File: src/rtl/relu_remask_pkg.sv
// Shared types and helpers for the relu_remask re-sharing stage.
// The optional input clamp is enabled by defining RELU_REMASK_CLAMP_EN.
package relu_pkg;

  // Default element width, and the offset-binary zero point for that width.
  localparam int RELU_N = 8;
  localparam logic [RELU_N-1:0] MAX_INT = RELU_N'(2 ** (RELU_N - 1));

  typedef enum logic [1:0] {
    IDLE_RST = 2'd0,
    RUN      = 2'd1,
    DRAIN    = 2'd2
  } remask_state_t;

  // Offset-binary to two's complement for an n-bit value: subtracting
  // 2^(n-1) modulo 2^n is the same as inverting bit n-1.
  function automatic logic [31:0] offset_to_tc(input logic [31:0] y, input int unsigned n);
    return y ^ (32'd1 << (n - 1));
  endfunction

endpackage

File: src/rtl/relu_remask_if.sv
// Element stream interface: input pair (r2, y) in, remasked share out.
interface relu_remask_if #(
  parameter int N = 8
) ();

  logic [N-1:0] g_input;
  logic [N-1:0] e_input;
  logic         in_valid;
  logic         in_ready;
  logic [N-1:0] o;
  logic         o_valid;
  logic         o_ready;
  logic         o_last;

  modport master (
    output g_input, e_input, in_valid, o_ready,
    input  in_ready, o, o_valid, o_last
  );

  modport slave (
    input  g_input, e_input, in_valid, o_ready,
    output in_ready, o, o_valid, o_last
  );

endinterface

File: src/rtl/relu_remask_fifo2.sv
// Two-entry synchronous FIFO with first-word-fall-through read port.
module sync_fifo2 #(
  parameter int W = 9
) (
  input  logic         clk,
  input  logic         rst,
  input  logic         i_push,
  input  logic         i_pop,
  input  logic [W-1:0] i_din,
  output logic [W-1:0] o_dout,
  output logic         o_full,
  output logic         o_empty
);

  logic [W-1:0] r_mem [2];
  logic         r_wr_ptr;
  logic         r_rd_ptr;
  logic [1:0]   r_count;
  logic         w_push;
  logic         w_pop;

  assign o_full  = (r_count == 2'd2);
  assign o_empty = (r_count == 2'd0);
  assign w_push  = i_push && !o_full;
  assign w_pop   = i_pop && !o_empty;
  assign o_dout  = r_mem[r_rd_ptr];

  // Storage write.
  // NOTE: storage has no reset; stale contents are never visible because
  // the consumer only uses o_dout while the FIFO is non-empty.
  always_ff @(posedge clk) begin
    if (w_push) r_mem[r_wr_ptr] <= i_din;
  end

  // Pointer and occupancy tracking.
  // NOTE: non-blocking assignments so every register sees pre-edge values.
  always_ff @(posedge clk) begin
    if (rst) begin
      r_wr_ptr <= 1'b0;
      r_rd_ptr <= 1'b0;
      r_count  <= 2'd0;
    end else begin
      if (w_push) r_wr_ptr <= ~r_wr_ptr;
      if (w_pop)  r_rd_ptr <= ~r_rd_ptr;
      r_count <= r_count + {1'b0, w_push} - {1'b0, w_pop};
    end
  end

endmodule

File: src/rtl/relu_remask.sv
// relu_remask: converts offset-binary ReLU results to two's complement,
// subtracts the garbler mask r2, buffers two results and marks frames.
// Optional feature macro: RELU_REMASK_CLAMP_EN (clamp MSB=0 inputs to zero,
// adds sticky clamp_seen output).
module relu_remask
  import relu_pkg::*;
#(
  parameter int N   = 8,
  parameter int LEN = 4
) (
  input  logic clk,
  input  logic rst,
  relu_remask_if.slave bus,
  output logic frame_done
`ifdef RELU_REMASK_CLAMP_EN
  ,
  output logic clamp_seen
`endif
);

  localparam int CW = (LEN > 1) ? $clog2(LEN) : 1;
  localparam logic [N-1:0] L_MAX_INT = N'(1) << (N - 1);

  remask_state_t r_state;
  remask_state_t w_state_next;
  logic [CW-1:0] r_cnt;
  logic [1:0]    r_last_pend;
  logic          r_frame_done;

  logic          w_full;
  logic          w_empty;
  logic          w_in_ready;
  logic          w_in_xfer;
  logic          w_out_xfer;
  logic          w_is_last;
  logic          w_push_last;
  logic          w_pop_last;
  logic [1:0]    w_last_pend_next;
  logic [N-1:0]  w_y;
  logic [N-1:0]  w_v;
  logic [N-1:0]  w_o_calc;
  logic [N-1:0]  w_dout_o;
  logic          w_dout_last;

`ifdef RELU_REMASK_CLAMP_EN
  logic w_clamp;
  logic r_clamp_seen;
  // A negative (MSB=0) ReLU result is invalid; treat it as zero.
  assign w_clamp    = !bus.e_input[N-1];
  assign w_y        = w_clamp ? L_MAX_INT : bus.e_input;
  assign clamp_seen = r_clamp_seen;
`else
  assign w_y = bus.e_input;
`endif

  assign w_v      = N'(offset_to_tc(32'(w_y), N));
  assign w_o_calc = w_v - bus.g_input;

  assign w_in_ready  = (r_state != IDLE_RST) && !w_full;
  assign w_in_xfer   = bus.in_valid && w_in_ready;
  assign w_out_xfer  = !w_empty && bus.o_ready;
  assign w_is_last   = (r_cnt == CW'(LEN - 1));
  assign w_push_last = w_in_xfer && w_is_last;
  assign w_pop_last  = w_out_xfer && w_dout_last;
  // Last-tagged entries still in the buffer after this edge.
  assign w_last_pend_next = r_last_pend + {1'b0, w_push_last} - {1'b0, w_pop_last};

  sync_fifo2 #(.W(N + 1)) u_fifo (
    .clk     (clk),
    .rst     (rst),
    .i_push  (w_in_xfer),
    .i_pop   (w_out_xfer),
    .i_din   ({w_o_calc, w_is_last}),
    .o_dout  ({w_dout_o, w_dout_last}),
    .o_full  (w_full),
    .o_empty (w_empty)
  );

  assign bus.in_ready = w_in_ready;
  assign bus.o_valid  = !w_empty;
  assign bus.o        = w_empty ? '0 : w_dout_o;
  assign bus.o_last   = !w_empty && w_dout_last;
  assign frame_done   = r_frame_done;

  // State register.
  always_ff @(posedge clk) begin
    if (rst) r_state <= IDLE_RST;
    else     r_state <= w_state_next;
  end

  // Next-state logic: stay in DRAIN while any last-tagged entry is buffered.
  // NOTE: default assignment first so no path leaves w_state_next unassigned
  // (which would infer a latch).
  always_comb begin
    w_state_next = r_state;
    unique case (r_state)
      IDLE_RST: w_state_next = RUN;
      RUN:      if (w_push_last) w_state_next = DRAIN;
      DRAIN:    if (w_last_pend_next == 2'd0) w_state_next = RUN;
      default:  w_state_next = IDLE_RST;
    endcase
  end

  // Element counter, wrapping after the last element of a frame.
  always_ff @(posedge clk) begin
    if (rst)            r_cnt <= '0;
    else if (w_in_xfer) r_cnt <= w_is_last ? '0 : r_cnt + CW'(1);
  end

  // Pending-last count and the frame_done pulse after a last entry leaves.
  always_ff @(posedge clk) begin
    if (rst) begin
      r_last_pend  <= 2'd0;
      r_frame_done <= 1'b0;
    end else begin
      r_last_pend  <= w_last_pend_next;
      r_frame_done <= w_pop_last;
    end
  end

`ifdef RELU_REMASK_CLAMP_EN
  // Sticky flag: any accepted element that needed clamping.
  always_ff @(posedge clk) begin
    if (rst)                       r_clamp_seen <= 1'b0;
    else if (w_in_xfer && w_clamp) r_clamp_seen <= 1'b1;
  end
`endif

endmodule
File: src/flat_wrapper.sv
// flat-port wrapper written by rule: the top's interface ports become plain ports
module relu_remask_flat import relu_pkg::*;
#(
  parameter int N   = 8,
  parameter int LEN = 4
)
  (clk, rst, frame_done, bus_g_input, bus_e_input, bus_in_valid, bus_o_ready, bus_in_ready, bus_o, bus_o_valid, bus_o_last);
  relu_remask_if #(.N(N)) bus_i ();
  input  logic clk;
  input  logic rst;
  output logic frame_done;
  input wire logic [$bits(bus_i.g_input)-1:0] bus_g_input;
  input wire logic [$bits(bus_i.e_input)-1:0] bus_e_input;
  input wire logic [$bits(bus_i.in_valid)-1:0] bus_in_valid;
  input wire logic [$bits(bus_i.o_ready)-1:0] bus_o_ready;
  output wire logic [$bits(bus_i.in_ready)-1:0] bus_in_ready;
  output wire logic [$bits(bus_i.o)-1:0] bus_o;
  output wire logic [$bits(bus_i.o_valid)-1:0] bus_o_valid;
  output wire logic [$bits(bus_i.o_last)-1:0] bus_o_last;
  assign bus_i.g_input = bus_g_input;
  assign bus_i.e_input = bus_e_input;
  assign bus_i.in_valid = bus_in_valid;
  assign bus_i.o_ready = bus_o_ready;
  assign bus_in_ready = bus_i.in_ready;
  assign bus_o = bus_i.o;
  assign bus_o_valid = bus_i.o_valid;
  assign bus_o_last = bus_i.o_last;
  relu_remask #(.N(N), .LEN(LEN)) u_core (.clk(clk), .rst(rst), .bus(bus_i), .frame_done(frame_done));
endmodule
File: config.mk
export PLATFORM = asap7
export DESIGN_NAME = relu_remask_flat
export DESIGN_NICKNAME = d
export VERILOG_FILES = /design/src/rtl/relu_remask_pkg.sv /design/src/rtl/relu_remask_if.sv /design/src/rtl/relu_remask_fifo2.sv /design/src/rtl/relu_remask.sv /design/src/flat_wrapper.sv
export SDC_FILE = /design/constraint.sdc
export NUM_CORES = 1
export LEC_CHECK = 0
export BUFFER_PORTS_ARGS = -buffer_cell BUFx2_ASAP7_75t_R
export CAP_MARGIN = 10
export CORE_MARGIN = 0.5
export CORE_UTILIZATION = 26
export CORNER = BC
export CTS_CLUSTER_DIAMETER = 20
export DETAILED_ROUTE_END_ITERATION = 10
export PLACE_DENSITY = 0.46
export SLEW_MARGIN = 15
export SYNTH_ARGS = -nofsm -noshare
export SYNTH_HDL_FRONTEND = slang
export SYNTH_HIERARCHICAL = 1
export SYNTH_MINIMUM_KEEP_SIZE = 0
export SYNTH_SLANG_ARGS = --single-unit
File: constraint.sdc
# times in ps, capacitances in fF
create_clock -name clk -period 210 [get_ports clk]
set_input_delay 31.5 -clock clk [delete_from_list [all_inputs] [get_ports clk]]
set_output_delay 31.5 -clock clk [all_outputs]
set_load 1 [all_outputs]
File: asap7_excerpts/config.mk
# Excerpt of asap7/config.mk
# The design's config.mk overrides what is set with ?=.
export DONT_USE_CELLS          = *x1p*_ASAP7* *xp*_ASAP7*
export DONT_USE_CELLS          += SDF* ICG*
export IO_PLACER_H             ?= M4
export IO_PLACER_V             ?= M5
export PLACE_DENSITY ?= 0.60
export MIN_ROUTING_LAYER       ?= M2
export MIN_CLK_ROUTING_LAYER   ?= M4
export MAX_ROUTING_LAYER       ?= M7
File: asap7_excerpts/tech.lef
# Excerpt of asap7/lef/asap7_tech_1x_201209.lef
LAYER M1
  TYPE ROUTING ;
  DIRECTION VERTICAL ;
  PITCH 0.036 ;
  WIDTH 0.018 ;
END M1
LAYER M2
  TYPE ROUTING ;
  DIRECTION HORIZONTAL ;
  WIDTH 0.018 ;
  PITCH 0.045 0.036 ;
END M2
LAYER M3
  TYPE ROUTING ;
  DIRECTION VERTICAL ;
  PITCH 0.036 ;
  WIDTH 0.018 ;
END M3
LAYER M4
  TYPE ROUTING ;
  DIRECTION HORIZONTAL ;
  PITCH 0.048 ;
  WIDTH 0.024 ;
END M4
LAYER M5
  TYPE ROUTING ;
  DIRECTION VERTICAL ;
  PITCH 0.048 ;
  WIDTH 0.024 ;
END M5
LAYER M6
  TYPE ROUTING ;
  DIRECTION HORIZONTAL ;
  PITCH 0.064 ;
  WIDTH 0.032 ;
END M6
LAYER M7
  TYPE ROUTING ;
  DIRECTION VERTICAL ;
  PITCH 0.064 ;
  WIDTH 0.032 ;
  TYPE ROUTING ;
  DIRECTION VERTICAL ;
END M7
# Excerpt of asap7/lef/asap7sc7p5t_28_R_1x_220121a.lef
SITE asap7sc7p5t
  CLASS CORE ;
  SIZE 0.054 BY 0.270 ;
END asap7sc7p5t
File: asap7_excerpts/setRC.tcl
# Excerpt of asap7/setRC.tcl
# kohm/um and fF/um, for estimates until the routed wires are extracted.
set_layer_rc -layer M2 -resistance 4.62311E-02 -capacitance 1.84542E-01
set_layer_rc -layer M3 -resistance 3.63251E-02 -capacitance 1.53955E-01
set_layer_rc -layer M4 -resistance 2.03083E-02 -capacitance 1.89434E-01
set_layer_rc -layer M5 -resistance 1.93005E-02 -capacitance 1.71593E-01
set_layer_rc -layer M6 -resistance 1.18619E-02 -capacitance 1.76146E-01
set_layer_rc -layer M7 -resistance 1.25311E-02 -capacitance 1.47030E-01
set_wire_rc -signal -resistance 3.23151E-02 -capacitance 1.73323E-01
set_wire_rc -clock -resistance 5.13971E-02 -capacitance 1.44549E-01
File: asap7_excerpts/cells.lib
/* An excerpt, not the whole library; the values are those that the flow read. Cells: for some kinds
   of gate, the type with the most instances after synthesis (run 1). It also covers part of the
   worst setup path after synthesis (run 1). Some of that path's arcs have their delay table, with
   only the index points near the path's slews and loads. Of an arc's conditions, only those that
   set its delay on the path are kept. All files have the units and conditions of the first.
   Everything else is left out. */
/* asap7/lib/NLDM/asap7sc7p5t_AO_RVT_FF_nldm_211120.lib.gz */
library (asap7sc7p5t_AO_RVT_FF_nldm_211120) {
  delay_model : table_lookup;
  capacitive_load_unit (1,ff);
  leakage_power_unit : "1pW";
  time_unit : "1ps";
  voltage_unit : "1V";
  input_threshold_pct_fall : 50;
  input_threshold_pct_rise : 50;
  nom_temperature : 0;
  nom_voltage : 0.77;
  output_threshold_pct_fall : 50;
  output_threshold_pct_rise : 50;
  slew_lower_threshold_pct_fall : 10;
  slew_lower_threshold_pct_rise : 10;
  slew_upper_threshold_pct_fall : 90;
  slew_upper_threshold_pct_rise : 90;
  operating_conditions (PVT_0P77V_0C) {
    process : 1;
    temperature : 0;
    voltage : 0.77;
  }
  lu_table_template (delay_template_7x7_x1) {
    variable_1 : input_net_transition;
    variable_2 : total_output_net_capacitance;
  }
  cell (AO211x2_ASAP7_75t_R) {
    area : 0.23328;
    pin (Y) {
      direction : output;
      function : "(A1 * A2) + (B) + (C)";
      max_capacitance : 92.16;
      timing () {
        related_pin : "B";
        timing_sense : positive_unate;
        timing_type : combinational;
        when : "(A1 * !A2 * !C)";
        cell_fall (delay_template_7x7_x1) {
          index_1 ("5, 10");
          index_2 ("1.44, 2.88, 5.76");
          values ( \
            "16.9285, 19.4275, 23.552", \
            "18.0711, 20.5558, 24.6892" \
          );
        }
      }
    }
    pin (A1) {
      direction : input;
      capacitance : 0.99904;
    }
    pin (A2) {
      direction : input;
      capacitance : 0.946684;
    }
    pin (B) {
      direction : input;
      capacitance : 0.903784;
    }
    pin (C) {
      direction : input;
      capacitance : 0.944065;
    }
  }
}
/* asap7/lib/NLDM/asap7sc7p5t_INVBUF_RVT_FF_nldm_220122.lib.gz */
library (asap7sc7p5t_INVBUF_RVT_FF_nldm_211120) {
  lu_table_template (delay_template_7x7_x1) {
    variable_1 : input_net_transition;
    variable_2 : total_output_net_capacitance;
  }
  cell (INVx1_ASAP7_75t_R) {
    area : 0.04374;
    leakage_power () {
      value : 32.6162;
    }
    pin (Y) {
      direction : output;
      function : "!A";
      max_capacitance : 46.08;
    }
    pin (A) {
      direction : input;
      capacitance : 0.683716;
    }
  }
  cell (INVx2_ASAP7_75t_R) {
    area : 0.05832;
    pin (Y) {
      direction : output;
      function : "!A";
      max_capacitance : 92.16;
      timing () {
        related_pin : "A";
        timing_sense : negative_unate;
        timing_type : combinational;
        cell_fall (delay_template_7x7_x1) {
          index_1 ("20, 40");
          index_2 ("2.88, 5.76, 11.52");
          values ( \
            "9.84565, 14.151, 21.0103", \
            "12.6278, 18.3764, 26.9845" \
          );
        }
      }
    }
    pin (A) {
      direction : input;
      capacitance : 1.32045;
    }
  }
}
/* asap7/lib/NLDM/asap7sc7p5t_SIMPLE_RVT_FF_nldm_211120.lib.gz */
library (asap7sc7p5t_SIMPLE_RVT_FF_nldm_250407) {
  lu_table_template (delay_template_7x7) {
    variable_1 : input_net_transition;
    variable_2 : total_output_net_capacitance;
  }
  cell (AND2x2_ASAP7_75t_R) {
    area : 0.08748;
    pin (Y) {
      direction : output;
      function : "(A * B)";
      max_capacitance : 92.16;
      timing () {
        related_pin : "B";
        timing_sense : positive_unate;
        timing_type : combinational;
        cell_rise (delay_template_7x7) {
          index_1 ("10, 20, 40, 80");
          index_2 ("2.88, 5.76, 11.52, 23.04");
          values ( \
            "18.5079, 22.8394, 30.7643, 46.0984", \
            "21.1732, 25.5252, 33.439, 48.7714", \
            "24.7497, 29.1523, 37.1895, 52.5519", \
            "29.3834, 33.8191, 41.8233, 57.2419" \
          );
        }
      }
    }
    pin (A) {
      direction : input;
      capacitance : 0.565527;
    }
    pin (B) {
      direction : input;
      capacitance : 0.577011;
    }
  }
  cell (NAND2x1_ASAP7_75t_R) {
    area : 0.08748;
    cell_leakage_power : 73.0228;
    leakage_power () {
      value : 73.0228;
    }
    pin (Y) {
      direction : output;
      function : "(!A) + (!B)";
      max_capacitance : 46.08;
    }
    pin (A) {
      direction : input;
      capacitance : 1.07898;
    }
    pin (B) {
      direction : input;
      capacitance : 1.08055;
    }
  }
  cell (NAND2x2_ASAP7_75t_R) {
    area : 0.1458;
    pin (Y) {
      direction : output;
      function : "(!A) + (!B)";
      max_capacitance : 92.16;
      timing () {
        related_pin : "B";
        timing_sense : negative_unate;
        timing_type : combinational;
        cell_rise (delay_template_7x7) {
          index_1 ("5, 10");
          index_2 ("1.44, 2.88");
          values ( \
            "6.34255, 8.44249", \
            "7.92297, 10.0419" \
          );
        }
      }
    }
    pin (A) {
      direction : input;
      capacitance : 2.09909;
    }
    pin (B) {
      direction : input;
      capacitance : 2.22176;
    }
  }
}
/* asap7/lib/NLDM/asap7sc7p5t_SEQ_RVT_FF_nldm_220123.lib */
library (asap7sc7p5t_SEQ_RVT_FF_nldm_220123) {
  lu_table_template (delay_template_7x7) {
    variable_1 : input_net_transition;
    variable_2 : total_output_net_capacitance;
  }
  cell (DFFHQNx1_ASAP7_75t_R) {
    area : 0.2916;
    leakage_power () {
      value : 150.698;
    }
    pin (QN) {
      direction : output;
      function : "IQN";
      max_capacitance : 46.08;
      timing () {
        related_pin : "CLK";
        timing_sense : non_unate;
        timing_type : rising_edge;
        cell_rise (delay_template_7x7) {
          index_1 ("5, 10");
          index_2 ("2.88, 5.76");
          values ( \
            "42.5329, 51.6495", \
            "44.0722, 53.2093" \
          );
        }
      }
    }
    pin (CLK) {
      direction : input;
      capacitance : 0.52201;
    }
    pin (D) {
      direction : input;
      capacitance : 0.62135;
    }
    ff (IQN,IQNN) {
      clocked_on : "CLK";
      next_state : "!D";
    }
  }
}
# After elaboration in Yosys (flattened, before gate mapping)
# Memories as Yosys holds them, arrays and structs flattened. A register that Yosys moved wholly into a read port is not among the register bits.
# Index checks and enable logic that the tools add are counted.
[op_classes]
shifts = 0
eq_ne = 6
multipliers = 0
reduce_logical = 15
n_div = 0
muxes = 9
order_cmp = 0
addsub = 6
n_bitwise = 3
[ops]
columns = ["cell", "count"]
rows = [
  ["1-bit logical AND", 8],
  ["8-bit 2-to-1 mux", 1],
  ["8-bit subtractor", 1],
  ["2-bit equality test (second input constant)", 3],
  ["2-bit zero test", 3],
  ["2-bit 2-to-1 mux", 3],
  ["2-bit one-hot mux with 3 select lines", 1],
  ["2-bit by 1-bit adder with 2-bit output", 2],
  ["1-bit 2-to-1 mux", 4],
  ["2-bit by 1-bit inequality test with 1-bit output (second input constant)", 2],
  ["2-bit by 1-bit subtractor with 2-bit output", 2],
  ["1-bit NOT", 3],
  ["2-bit by 1-bit adder with 2-bit output (second input constant)", 1],
  ["2-bit by 1-bit equality test with 1-bit output (second input constant)", 1],
  ["1-bit zero test", 2],
  ["2-bit AND reduction", 1],
  ["2-bit nonzero test", 1],
]
[totals]
latch_bits = 0
ramBits = 18
elab_cells = 47
input_bits = 20
reg_bits = 11
memories = 1
rom_bits = 0
out_inout_bits = 12
[mem_list]
columns = ["memory", "depth", "width", "read_ports", "rd_clocked_by_memory_dff", "write_ports", "line_no", "rtl"]
rows = [
  ["u_core.u_fifo.r_mem", 2, 9, 1, 1, 1, "relu_remask_fifo2.sv:15", "logic [W-1:0] r_mem [2];"],
]

# Logic depth before layout (Yosys ltp)
# Gate-level depths: netlist (run 1).
[logic_depth]
word_depth = 10
ltp_mapped = 11
ltp_nobuf = 11

# By module
# The synthesis (run 1) kept the hierarchy.
[by_module_without_submodules]
columns = ["mod", "seq_area_each_um2", "area_each_um2", "cells_per_inst", "n_inst"]
rows = [
  ["sync_fifo2", 6.707, 15.761, 118, 1],
  ["relu_remask", 2.041, 10.483, 89, 1],
]

# Worst setup path before layout (run 1)
# OpenSTA, ideal clock, no wires.
[synth_timing]
path_kind = "flip-flop to flip-flop"
start = "register u_core.u_fifo.r_count[1]"
end = "memory u_core.u_fifo.r_mem[1][3]"
t_required_ps = 194.9
setup_time_ps = 15.1
path_buffers = 2
arrival_ps = 212.0
setup_slack_ps = -17.1
path_stages_with_launch = 12
synth_period_minus_slack_ps = 227.1
cell_sequence = "DFFHQNx1 -> INVx2 -> NAND2x1 -> INVx1 -> AOI21x1 -> AND2x2 -> INVx3 -> AO211x2 -> BUFx6f -> BUFx12f -> NAND2x2 -> OA21x2"
[synth_between]
elab_chain_len = 7
[synth_lines]
columns = ["element", "line_no", "rtl"]
rows = [
  ["start: declaration", "relu_remask_fifo2.sv:18", "logic [1:0] r_count;"],
  ["start signal: assignment", "relu_remask_fifo2.sv:45", "r_count <= r_count + {1'b0, w_push} - {1'b0, w_pop};"],
  ["2-bit equality test", "relu_remask_fifo2.sv:22", "assign o_full = (r_count == 2'd2);"],
  ["net u_core.w_full", "relu_remask.sv:30", "logic w_full;"],
  ["1-bit zero test", "relu_remask.sv:59", "assign w_in_ready = (r_state != IDLE_RST) && !w_full;"],
  ["1-bit logical AND", "relu_remask.sv:59", ""],
  ["net bus_in_ready", "flat_wrapper.sv:16", "output wire logic [$bits(bus_i.in_ready)-1:0] bus_in_ready;"],
  ["1-bit logical AND", "relu_remask.sv:60", "assign w_in_xfer = bus.in_valid && w_in_ready;"],
  ["net u_core.w_in_xfer", "relu_remask.sv:33", "logic w_in_xfer;"],
  ["1-bit logical AND", "relu_remask_fifo2.sv:24", "assign w_push = i_push && !o_full;"],
  ["1-bit 2-to-1 mux", "relu_remask_fifo2.sv:32", "if (w_push) r_mem[r_wr_ptr] <= i_din;"],
  ["1-bit 2-to-1 mux (implied by the code)", "relu_remask_fifo2.sv:32", ""],
  ["end: declaration", "relu_remask_fifo2.sv:15", ""],
]
# The timed path passes the listed nets, and every way through them passes these cells.

# Final worst setup path (run 1)
[layout_timing]
start = "register u_core.u_fifo.r_count[1]"
end = "memory u_core.u_fifo.r_mem[1][1]"
[layout_between]
elab_chain_len = 7
[layout_lines]
columns = ["element", "line_no"]
rows = [
  ["2-bit equality test", "relu_remask_fifo2.sv:22"],
  ["net u_core.w_full", "relu_remask.sv:30"],
  ["1-bit zero test", "relu_remask.sv:59"],
  ["1-bit logical AND", "relu_remask.sv:59"],
  ["1-bit logical AND", "relu_remask.sv:60"],
  ["net u_core.w_in_xfer", "relu_remask.sv:33"],
  ["1-bit logical AND", "relu_remask_fifo2.sv:24"],
  ["1-bit 2-to-1 mux", "relu_remask_fifo2.sv:32"],
  ["1-bit 2-to-1 mux (implied by the code)", "relu_remask_fifo2.sv:32"],
]
# The timed path passes the listed nets, and every way through them passes these cells.

# Use of the excerpt's cells after synthesis (run 1)
[synth_cell_usage]
columns = ["cell", "count", "area_um2"]
rows = [
  ["DFFHQNx1", 30, 8.748],
  ["INVx1", 28, 1.225],
  ["NAND2x1", 23, 2.012],
  ["AND2x2", 20, 1.750],
  ["INVx2", 2, 0.117],
  ["AO211x2", 1, 0.233],
  ["NAND2x2", 1, 0.146],
  ["other types (26)", 102, 12.014],
  ["all cells", 207, 26.244],
]

# Slew, load and delay along the worst setup path after synthesis (run 1)
# OpenSTA, ideal clock, no wires.
[synth_launch]
path_kind = "flip-flop to flip-flop"
launch_clk_at_ps = 0.0
[synth_path_arcs]
columns = ["cell", "pins", "edge_in_out", "input_slew_ps", "fanout", "output_load_fF", "arc_delay_ps"]
rows = [
  ["DFFHQNx1", "CLK -> QN", "rise -> rise", 0.0, 5, 4.11, 44.9],
  ["INVx2", "A -> Y", "rise -> fall", 32.8, 4, 3.13, 12.1],
  ["NAND2x1", "A -> Y", "fall -> rise", 14.8, 3, 3.00, 17.3],
  ["INVx1", "A -> Y", "rise -> fall", 26.5, 1, 1.24, 10.2],
  ["AOI21x1", "B -> Y", "fall -> rise", 12.4, 4, 3.57, 17.2],
  ["AND2x2", "B -> Y", "rise -> rise", 28.7, 8, 8.10, 30.3],
  ["INVx3", "A -> Y", "rise -> fall", 28.1, 3, 2.12, 7.8],
  ["AO211x2", "B -> Y", "fall -> fall", 9.6, 1, 1.33, 17.8],
  ["BUFx6f", "A -> Y", "fall -> fall", 7.9, 9, 11.24, 16.9],
  ["BUFx12f", "A -> Y", "fall -> fall", 12.9, 10, 8.06, 15.4],
  ["NAND2x2", "B -> Y", "fall -> rise", 7.7, 1, 0.64, 6.0],
  ["OA21x2", "B -> Y", "rise -> rise", 11.4, 1, 0.62, 15.9],
]
[synth_capture]
arrival_ps = 212.0
t_required_ps = 194.9
setup_slack_ps = -17.1

==> results.sh, run 1 <==
export IMPL_synth_top_area_share_pct=33.3
export IMPL_fp_row_count=37
export IMPL_r2r_setup_slack_ps=6
export IMPL_clk_pin_slew_ps=23
export IMPL_crit_required_ps=241
export IMPL_gr_usage_all_layers_pct=4.51
export IMPL_first_global_vias=1713
export IMPL_async_flop_share_pct=0
export IMPL_synthCells=207
export IMPL_cts_max_level=2
export IMPL_critPathMaxStageDelay_ps=42
export IMPL_syn2layout_area_growth_pct=24.7
export IMPL_synthFlopType="DFFHQNx1"
export IMPL_crit_arrival_ps=235
export IMPL_dp_hpwl_um=320
export IMPL_fmax_mhz=4910
export IMPL_fin_crit_sh_pct=97.0
export IMPL_worstSkewPairLatency_ps=37
export IMPL_path_max_fanout=14
export IMPL_intPower_w=0.000578
export IMPL_combPwrFrac_pct=29.8
export IMPL_syn_nets=230
export IMPL_critPathTopFamily="buffers and inverters"
export IMPL_ff_latch_area_sq_um=8.76
export IMPL_drv_slew=0
export IMPL_layout_commonest_cell="BUFx2"
export IMPL_cts_sinks=30
export IMPL_ys_ff_latch=30
export IMPL_synth_area_per_cell_sq_um=0.127
export IMPL_worstHoldStart="rst"
export IMPL_crit_type="flop to flop"
export IMPL_gr_total_overflow=0
export IMPL_via_per_inst=5.16
export IMPL_final_cell_mix="BUFx2, DFFHQNx1, INVx1"
export IMPL_wirelength_um=406
export IMPL_core_area_sq_um=99.8
export IMPL_fin_nets=279
export IMPL_m4WireLength_um=21
export IMPL_power_density_nw_per_um2=24000
export IMPL_n_antenna_cell=0
export IMPL_startpoint="u_core/u_fifo/r_count[1]$_SDFF_PP0_"
export IMPL_sw_frac_of_total_pct=26.4
export IMPL_reg2reg_from="u_core/u_fifo/r_count[1]$_SDFF_PP0_"
export IMPL_skew_ps=2.63
export IMPL_outcome="finished, final reports clean"
export IMPL_p_switching_w=0.000208
export IMPL_remaining_drc_errors=0
export IMPL_gp_congestion=0.487
export IMPL_hold_viol=0
export IMPL_finalSetupViolCount=0
export IMPL_maxCapViolCount=0
export IMPL_wl_per_cell_um=1.23
export IMPL_route_vias_total=1708
export IMPL_cts_buffer_depth=2
export IMPL_placement_setup_worst_slack_ps=-36.2
export IMPL_initial_utilization_pct=26.3
export IMPL_grt_pass1_wl_um=710
export IMPL_highest_layer="M5"
export IMPL_drtAntennaViolNets=0
export IMPL_p_leak_nw=21.8
export IMPL_placed_cells=319
export IMPL_ioPinCount=32
export IMPL_grt_max_degree=20
export IMPL_holdCritPathClass="primary input to flop"
export IMPL_layout_setup_ws_ps=6.33
export IMPL_fin_crit_ps=204
export IMPL_ys_seq_area_share_pct=33.3
export IMPL_startpoint_type="flop"
export IMPL_slew_headroom_pct=86.7
export IMPL_vdd_ir_drop_max_mv=7.28
export IMPL_cp_num_buf_inv=5
export IMPL_cp_end_kind="flop"
export IMPL_multiInputGateArea_sq_um=15.2
export IMPL_fillCellCount=531
export IMPL_io_buffer_count=31
export IMPL_synth_area_sq_um=26.2
export IMPL_yosys_top_cells_area="DFFHQNx1, OA21x2, NAND2x1, AND2x2, XNOR2x2"
export IMPL_p_clk_share_pct=28.3
export IMPL_sequentialPowerShare_pct=41.9
export IMPL_wl_m2_um=188
export IMPL_die_height_um=11.0
export IMPL_cts_made_buffers=5
export IMPL_crit_slowest_cell="DFFHQNx1"
export IMPL_grt_setup_unrepaired="false"
export IMPL_dieArea_sq_um=122
export IMPL_holdWs_ps=12.1
export IMPL_layout_cells_non_filler=331
export IMPL_crit_chain="BUFx3, INVx2, NAND2x2, INVx1, AOI21x1, AND2x4, INVx3, AO211x2, BUFx6f, NAND2x1, OA21x2"
export IMPL_yosysUniqueCellTypes=33
export IMPL_power_w=0.000786
export IMPL_drt_iter0_markers=27
export IMPL_synth_largest_area_cell="DFFHQNx1"
export IMPL_wl_m3_um=186
export IMPL_cts_tree="done"
export IMPL_yosys_warnings=34
export IMPL_worst_pin_slew_ps=42.4
export IMPL_cts_root_buf="BUFx2"
export IMPL_drt_pass1_iterations=3
export IMPL_dieWidth_um=11.0
export IMPL_final_layout_size_suffix_gt1_share_pct=54.9
worst min-delay path, delay by kind of cell:
kind	cells	cell delay, ps
buffers and inverters	2	25
AO/OA/AOI/OAI	1	6
layer usage:
metal	vias up	global-route usage [%]
M1	758	-
M2	881	10.4
M3	51	8.38
M4	18	1.84
M5	0	1.46
M6	0	0
M7	-	0
cell type report:
type	instances	area share, %
Clock buffer	8	3.52
Inverter	31	4.55
Multi-Input combinational cell	139	46.5
Sequential cell	30	26.8
Tap cell	74	6.60
Timing Repair Buffer	49	12.0
through the flow:
stage | util, % | instance area (sq um) | TNS [ps]
after floorplan | - | 26.5 | -34.8
after global placement | 31.3 | 31.2 | -200
after detailed placement | 31.3 | 31.2 | -207
after CTS | 32.6 | 32.5 | 0
after global routing | 32.8 | 32.7 | 0
final | 32.8 | 32.7 | 0
power by group through the flow:
stage | Combinational [W] | Clock, W | Sequential, W
2_1_floorplan | 0.000199 | 0 | 0.000337
3_3_place_gp | 0.000233 | 0 | 0.000339
3_5_place_dp | 0.000233 | 0 | 0.000339
4_1_cts | 0.000235 | 0.000225 | 0.000330
5_1_grt | 0.000248 | 0.000232 | 0.000333
6_report | 0.000234 | 0.000222 | 0.000329
sequential cells by signal, indices dropped and copies added (netlist names), named ones only:
name	flops
u_core/u_fifo/r_wr_ptr	1
u_core/u_fifo/r_mem	18
u_core/r_state	2
u_core/frame_done	1
u_core/u_fifo/r_count	2
u_core/u_fifo/r_rd_ptr	1
u_core/r_cnt	2
u_core/r_last_pend	2
cells in the mapped netlist (3+ instances only):
cell type  number
AO21x2          9
OA211x2         3
BUFx2           3
NOR2x1         11
AND4x1          5
MAJx2           3
NAND2x1        23
OR3x1           3
XNOR2x2         9
AOI21x1         4
AND2x2         20
XOR2x2          4
OA21x2         21
DFFHQNx1       30
INVx1          28
FAx1            3
cells by family (layout without fill, tap and decap cells):
kind of cell	Yosys count	after routing	synth area share, %
and+or+nand+nor	74	74	26.2
AOI/OAI and AO/OA	46	46	19.3
buffers and inverters	38	88	9.33
DFF	30	30	33.3
xor gates and xnor gates	13	13	7.94
adders and majority gates	6	6	3.83
repair_timing:
item | 4_1_cts | 5_1_grt
setup buffers | 1 | 2
resized for setup | 0 | 1
hold endpoints to repair | 1 | 0
setup endpoints to repair | 2 | 16
hold buffers | 1 | 0
worst paths after layout:
path              cells past startpoint                             endpoint
setup / recovery                     11  u_core/u_fifo/r_mem[1][1]$_DFFE_PP_
hold / removal                        3       u_core/r_state[1]$_SDFFE_PP0P_
setup reg to reg                     11  u_core/u_fifo/r_mem[1][1]$_DFFE_PP_
hold reg to reg                       2  u_core/u_fifo/r_mem[1][0]$_DFFE_PP_
Note: power is estimated with default switching activity, not from simulation.
==> run 2: changes to the inputs <==
PLACE_DENSITY = 0.45   (was 0.46)
clock period = 250 ps   (was 210 ps; I/O delays follow)
==> results.sh, run 2 (synthesis results as in run 1) <==
export IMPL_grt_pass1_wl_um=672
export IMPL_largest_register_ff_count=18
export IMPL_postCtsHoldBufs=0
export IMPL_via_per_inst=5.27
export IMPL_hold_viol=0
export IMPL_holdCritPathClass="primary input to flop"
export IMPL_crit_type="flop to output pin"
export IMPL_slew_headroom_pct=79.1
export IMPL_fp_row_count=37
export IMPL_final_cell_mix="BUFx2, DFFHQNx1, INVx1"
export IMPL_gp_congestion=0.541
export IMPL_crit_required_ps=213
export IMPL_cts_setup_buffers=0
export IMPL_outcome="finished, final reports clean"
export IMPL_power_density_nw_per_um2=20700
export IMPL_cts_resized=0
export IMPL_route_vias_total=1687
export IMPL_layout_commonest_cell="BUFx2"
export IMPL_grt_setup_unrepaired="false"
export IMPL_drv_slew=0
export IMPL_syn2layout_area_growth_pct=19.6
export IMPL_gr_total_overflow=0
export IMPL_drtAntennaViolNets=0
export IMPL_skew_ps=2.63
export IMPL_cp_end_kind="output pin"
export IMPL_fin_util_pct=31.5
export IMPL_die_height_um=11.0
export IMPL_worstSkewPairLatency_ps=37
export IMPL_gr_usage_all_layers_pct=4.27
export IMPL_core_area_sq_um=99.8
export IMPL_fin_crit_ps=229
export IMPL_grt_max_degree=20
export IMPL_n_antenna_cell=0
export IMPL_first_global_vias=1623
export IMPL_wl_per_cell_um=1.25
export IMPL_startpoint_type="flop"
export IMPL_crit_arrival_ps=191
export IMPL_dp_hpwl_um=309
export IMPL_vdd_ir_drop_max_mv=6.86
export IMPL_remaining_drc_errors=0
export IMPL_wirelength_um=400
export IMPL_finalSetupTns_ps=0
export IMPL_initial_utilization_pct=26.3
export IMPL_place_area_sq_um=30.2
export IMPL_dieArea_sq_um=122
export IMPL_path_max_fanout=9
export IMPL_regMostFlops="u_core/u_fifo/r_mem"
export IMPL_worst_pin_slew_ps=66.7
export IMPL_p_leak_nw=20.0
export IMPL_finalSetupViolCount=0
export IMPL_postLayoutCellArea_sq_um=31.4
export IMPL_clk_pin_slew_ps=23
export IMPL_maxCapViolCount=0
export IMPL_cts_sinks=30
export IMPL_ioPinCount=32
export IMPL_cts_made_buffers=5
export IMPL_final_layout_size_suffix_gt1_share_pct=51.2
export IMPL_fin_nets=268
export IMPL_drt_pass1_iterations=2
export IMPL_cts_max_level=2
export IMPL_fmax_mhz=4370
export IMPL_fin_crit_sh_pct=91.5
export IMPL_cts_tree="done"
export IMPL_io_buffer_count=31
export IMPL_cts_root_buf="BUFx2"
export IMPL_cts_buffer_depth=2
export IMPL_drt_iter0_markers=11
export IMPL_dieWidth_um=11.0
run 2: through the flow:
stage | hold WS (ps) | setup WS (ps) | power, W | std cells
6_report | 8.13 | 21.2 | 0.000650 | 320
4_1_cts | 7.07 | 17.8 | 0.000657 | 320
2_1_floorplan | 32.2 | 17.3 | 0.000448 | 207
5_1_grt | 6.59 | 11.0 | 0.000672 | 320
3_5_place_dp | 44.9 | -0.489 | 0.000474 | 312
3_3_place_gp | 45.1 | 0.289 | 0.000475 | 312
run 2: report_power, final:
group,internal (W),switching (W)
clock network,0.000116,0.0000688
logic,0.000118,0.0000713
registers,0.000246,0.0000304
total,0.000480,0.000171
run 2: cell type report:
class	instances	area, sq um
Timing Repair Buffer	38	2.87
Tap cell	74	2.16
Inverter	31	1.41
Fill cell	488	68.4
Sequential cell	30	8.75
Clock buffer	8	1.15
Multi-Input combinational cell	139	15.0
run 2: final timing paths:
| check | start | end | slack (ps) | cells after the start |
|---|---|---|---|---|
| max | u_core/u_fifo/r_count[0]$_SDFF_PP0_ | bus_o[3] | 21 | 6 |
| min | rst | u_core/r_state[1]$_SDFFE_PP0P_ | 8 | 2 |
| max reg2reg | u_core/u_fifo/r_count[1]$_SDFF_PP0_ | u_core/u_fifo/r_mem[1][4]$_DFFE_PP_ | 30 | 9 |
| min reg2reg | u_core/u_fifo/r_mem[1][2]$_DFFE_PP_ | u_core/u_fifo/r_mem[1][2]$_DFFE_PP_ | 45 | 2 |
run 2: critical path: stages (launching register included):
cell,delay [ps]
DFFHQNx1,44
BUFx3,19
AND2x2,17
INVx1,20
BUFx3,24
AND2x2,16
BUFx2,13
run 2: per-layer routing:
layer / vias up / share of wire, % / wire (um) / track usage, %
M4: 13 / 5.3 / 21 / 1.68
M7: - / 0 / 0 / 0
M1: 736 / - / - / -
M6: 0 / 0 / 0 / 0
M5: 0 / 1.8 / 7 / 1.33
M2: 873 / 46 / 185 / 9.87
M3: 65 / 47 / 186 / 8.02
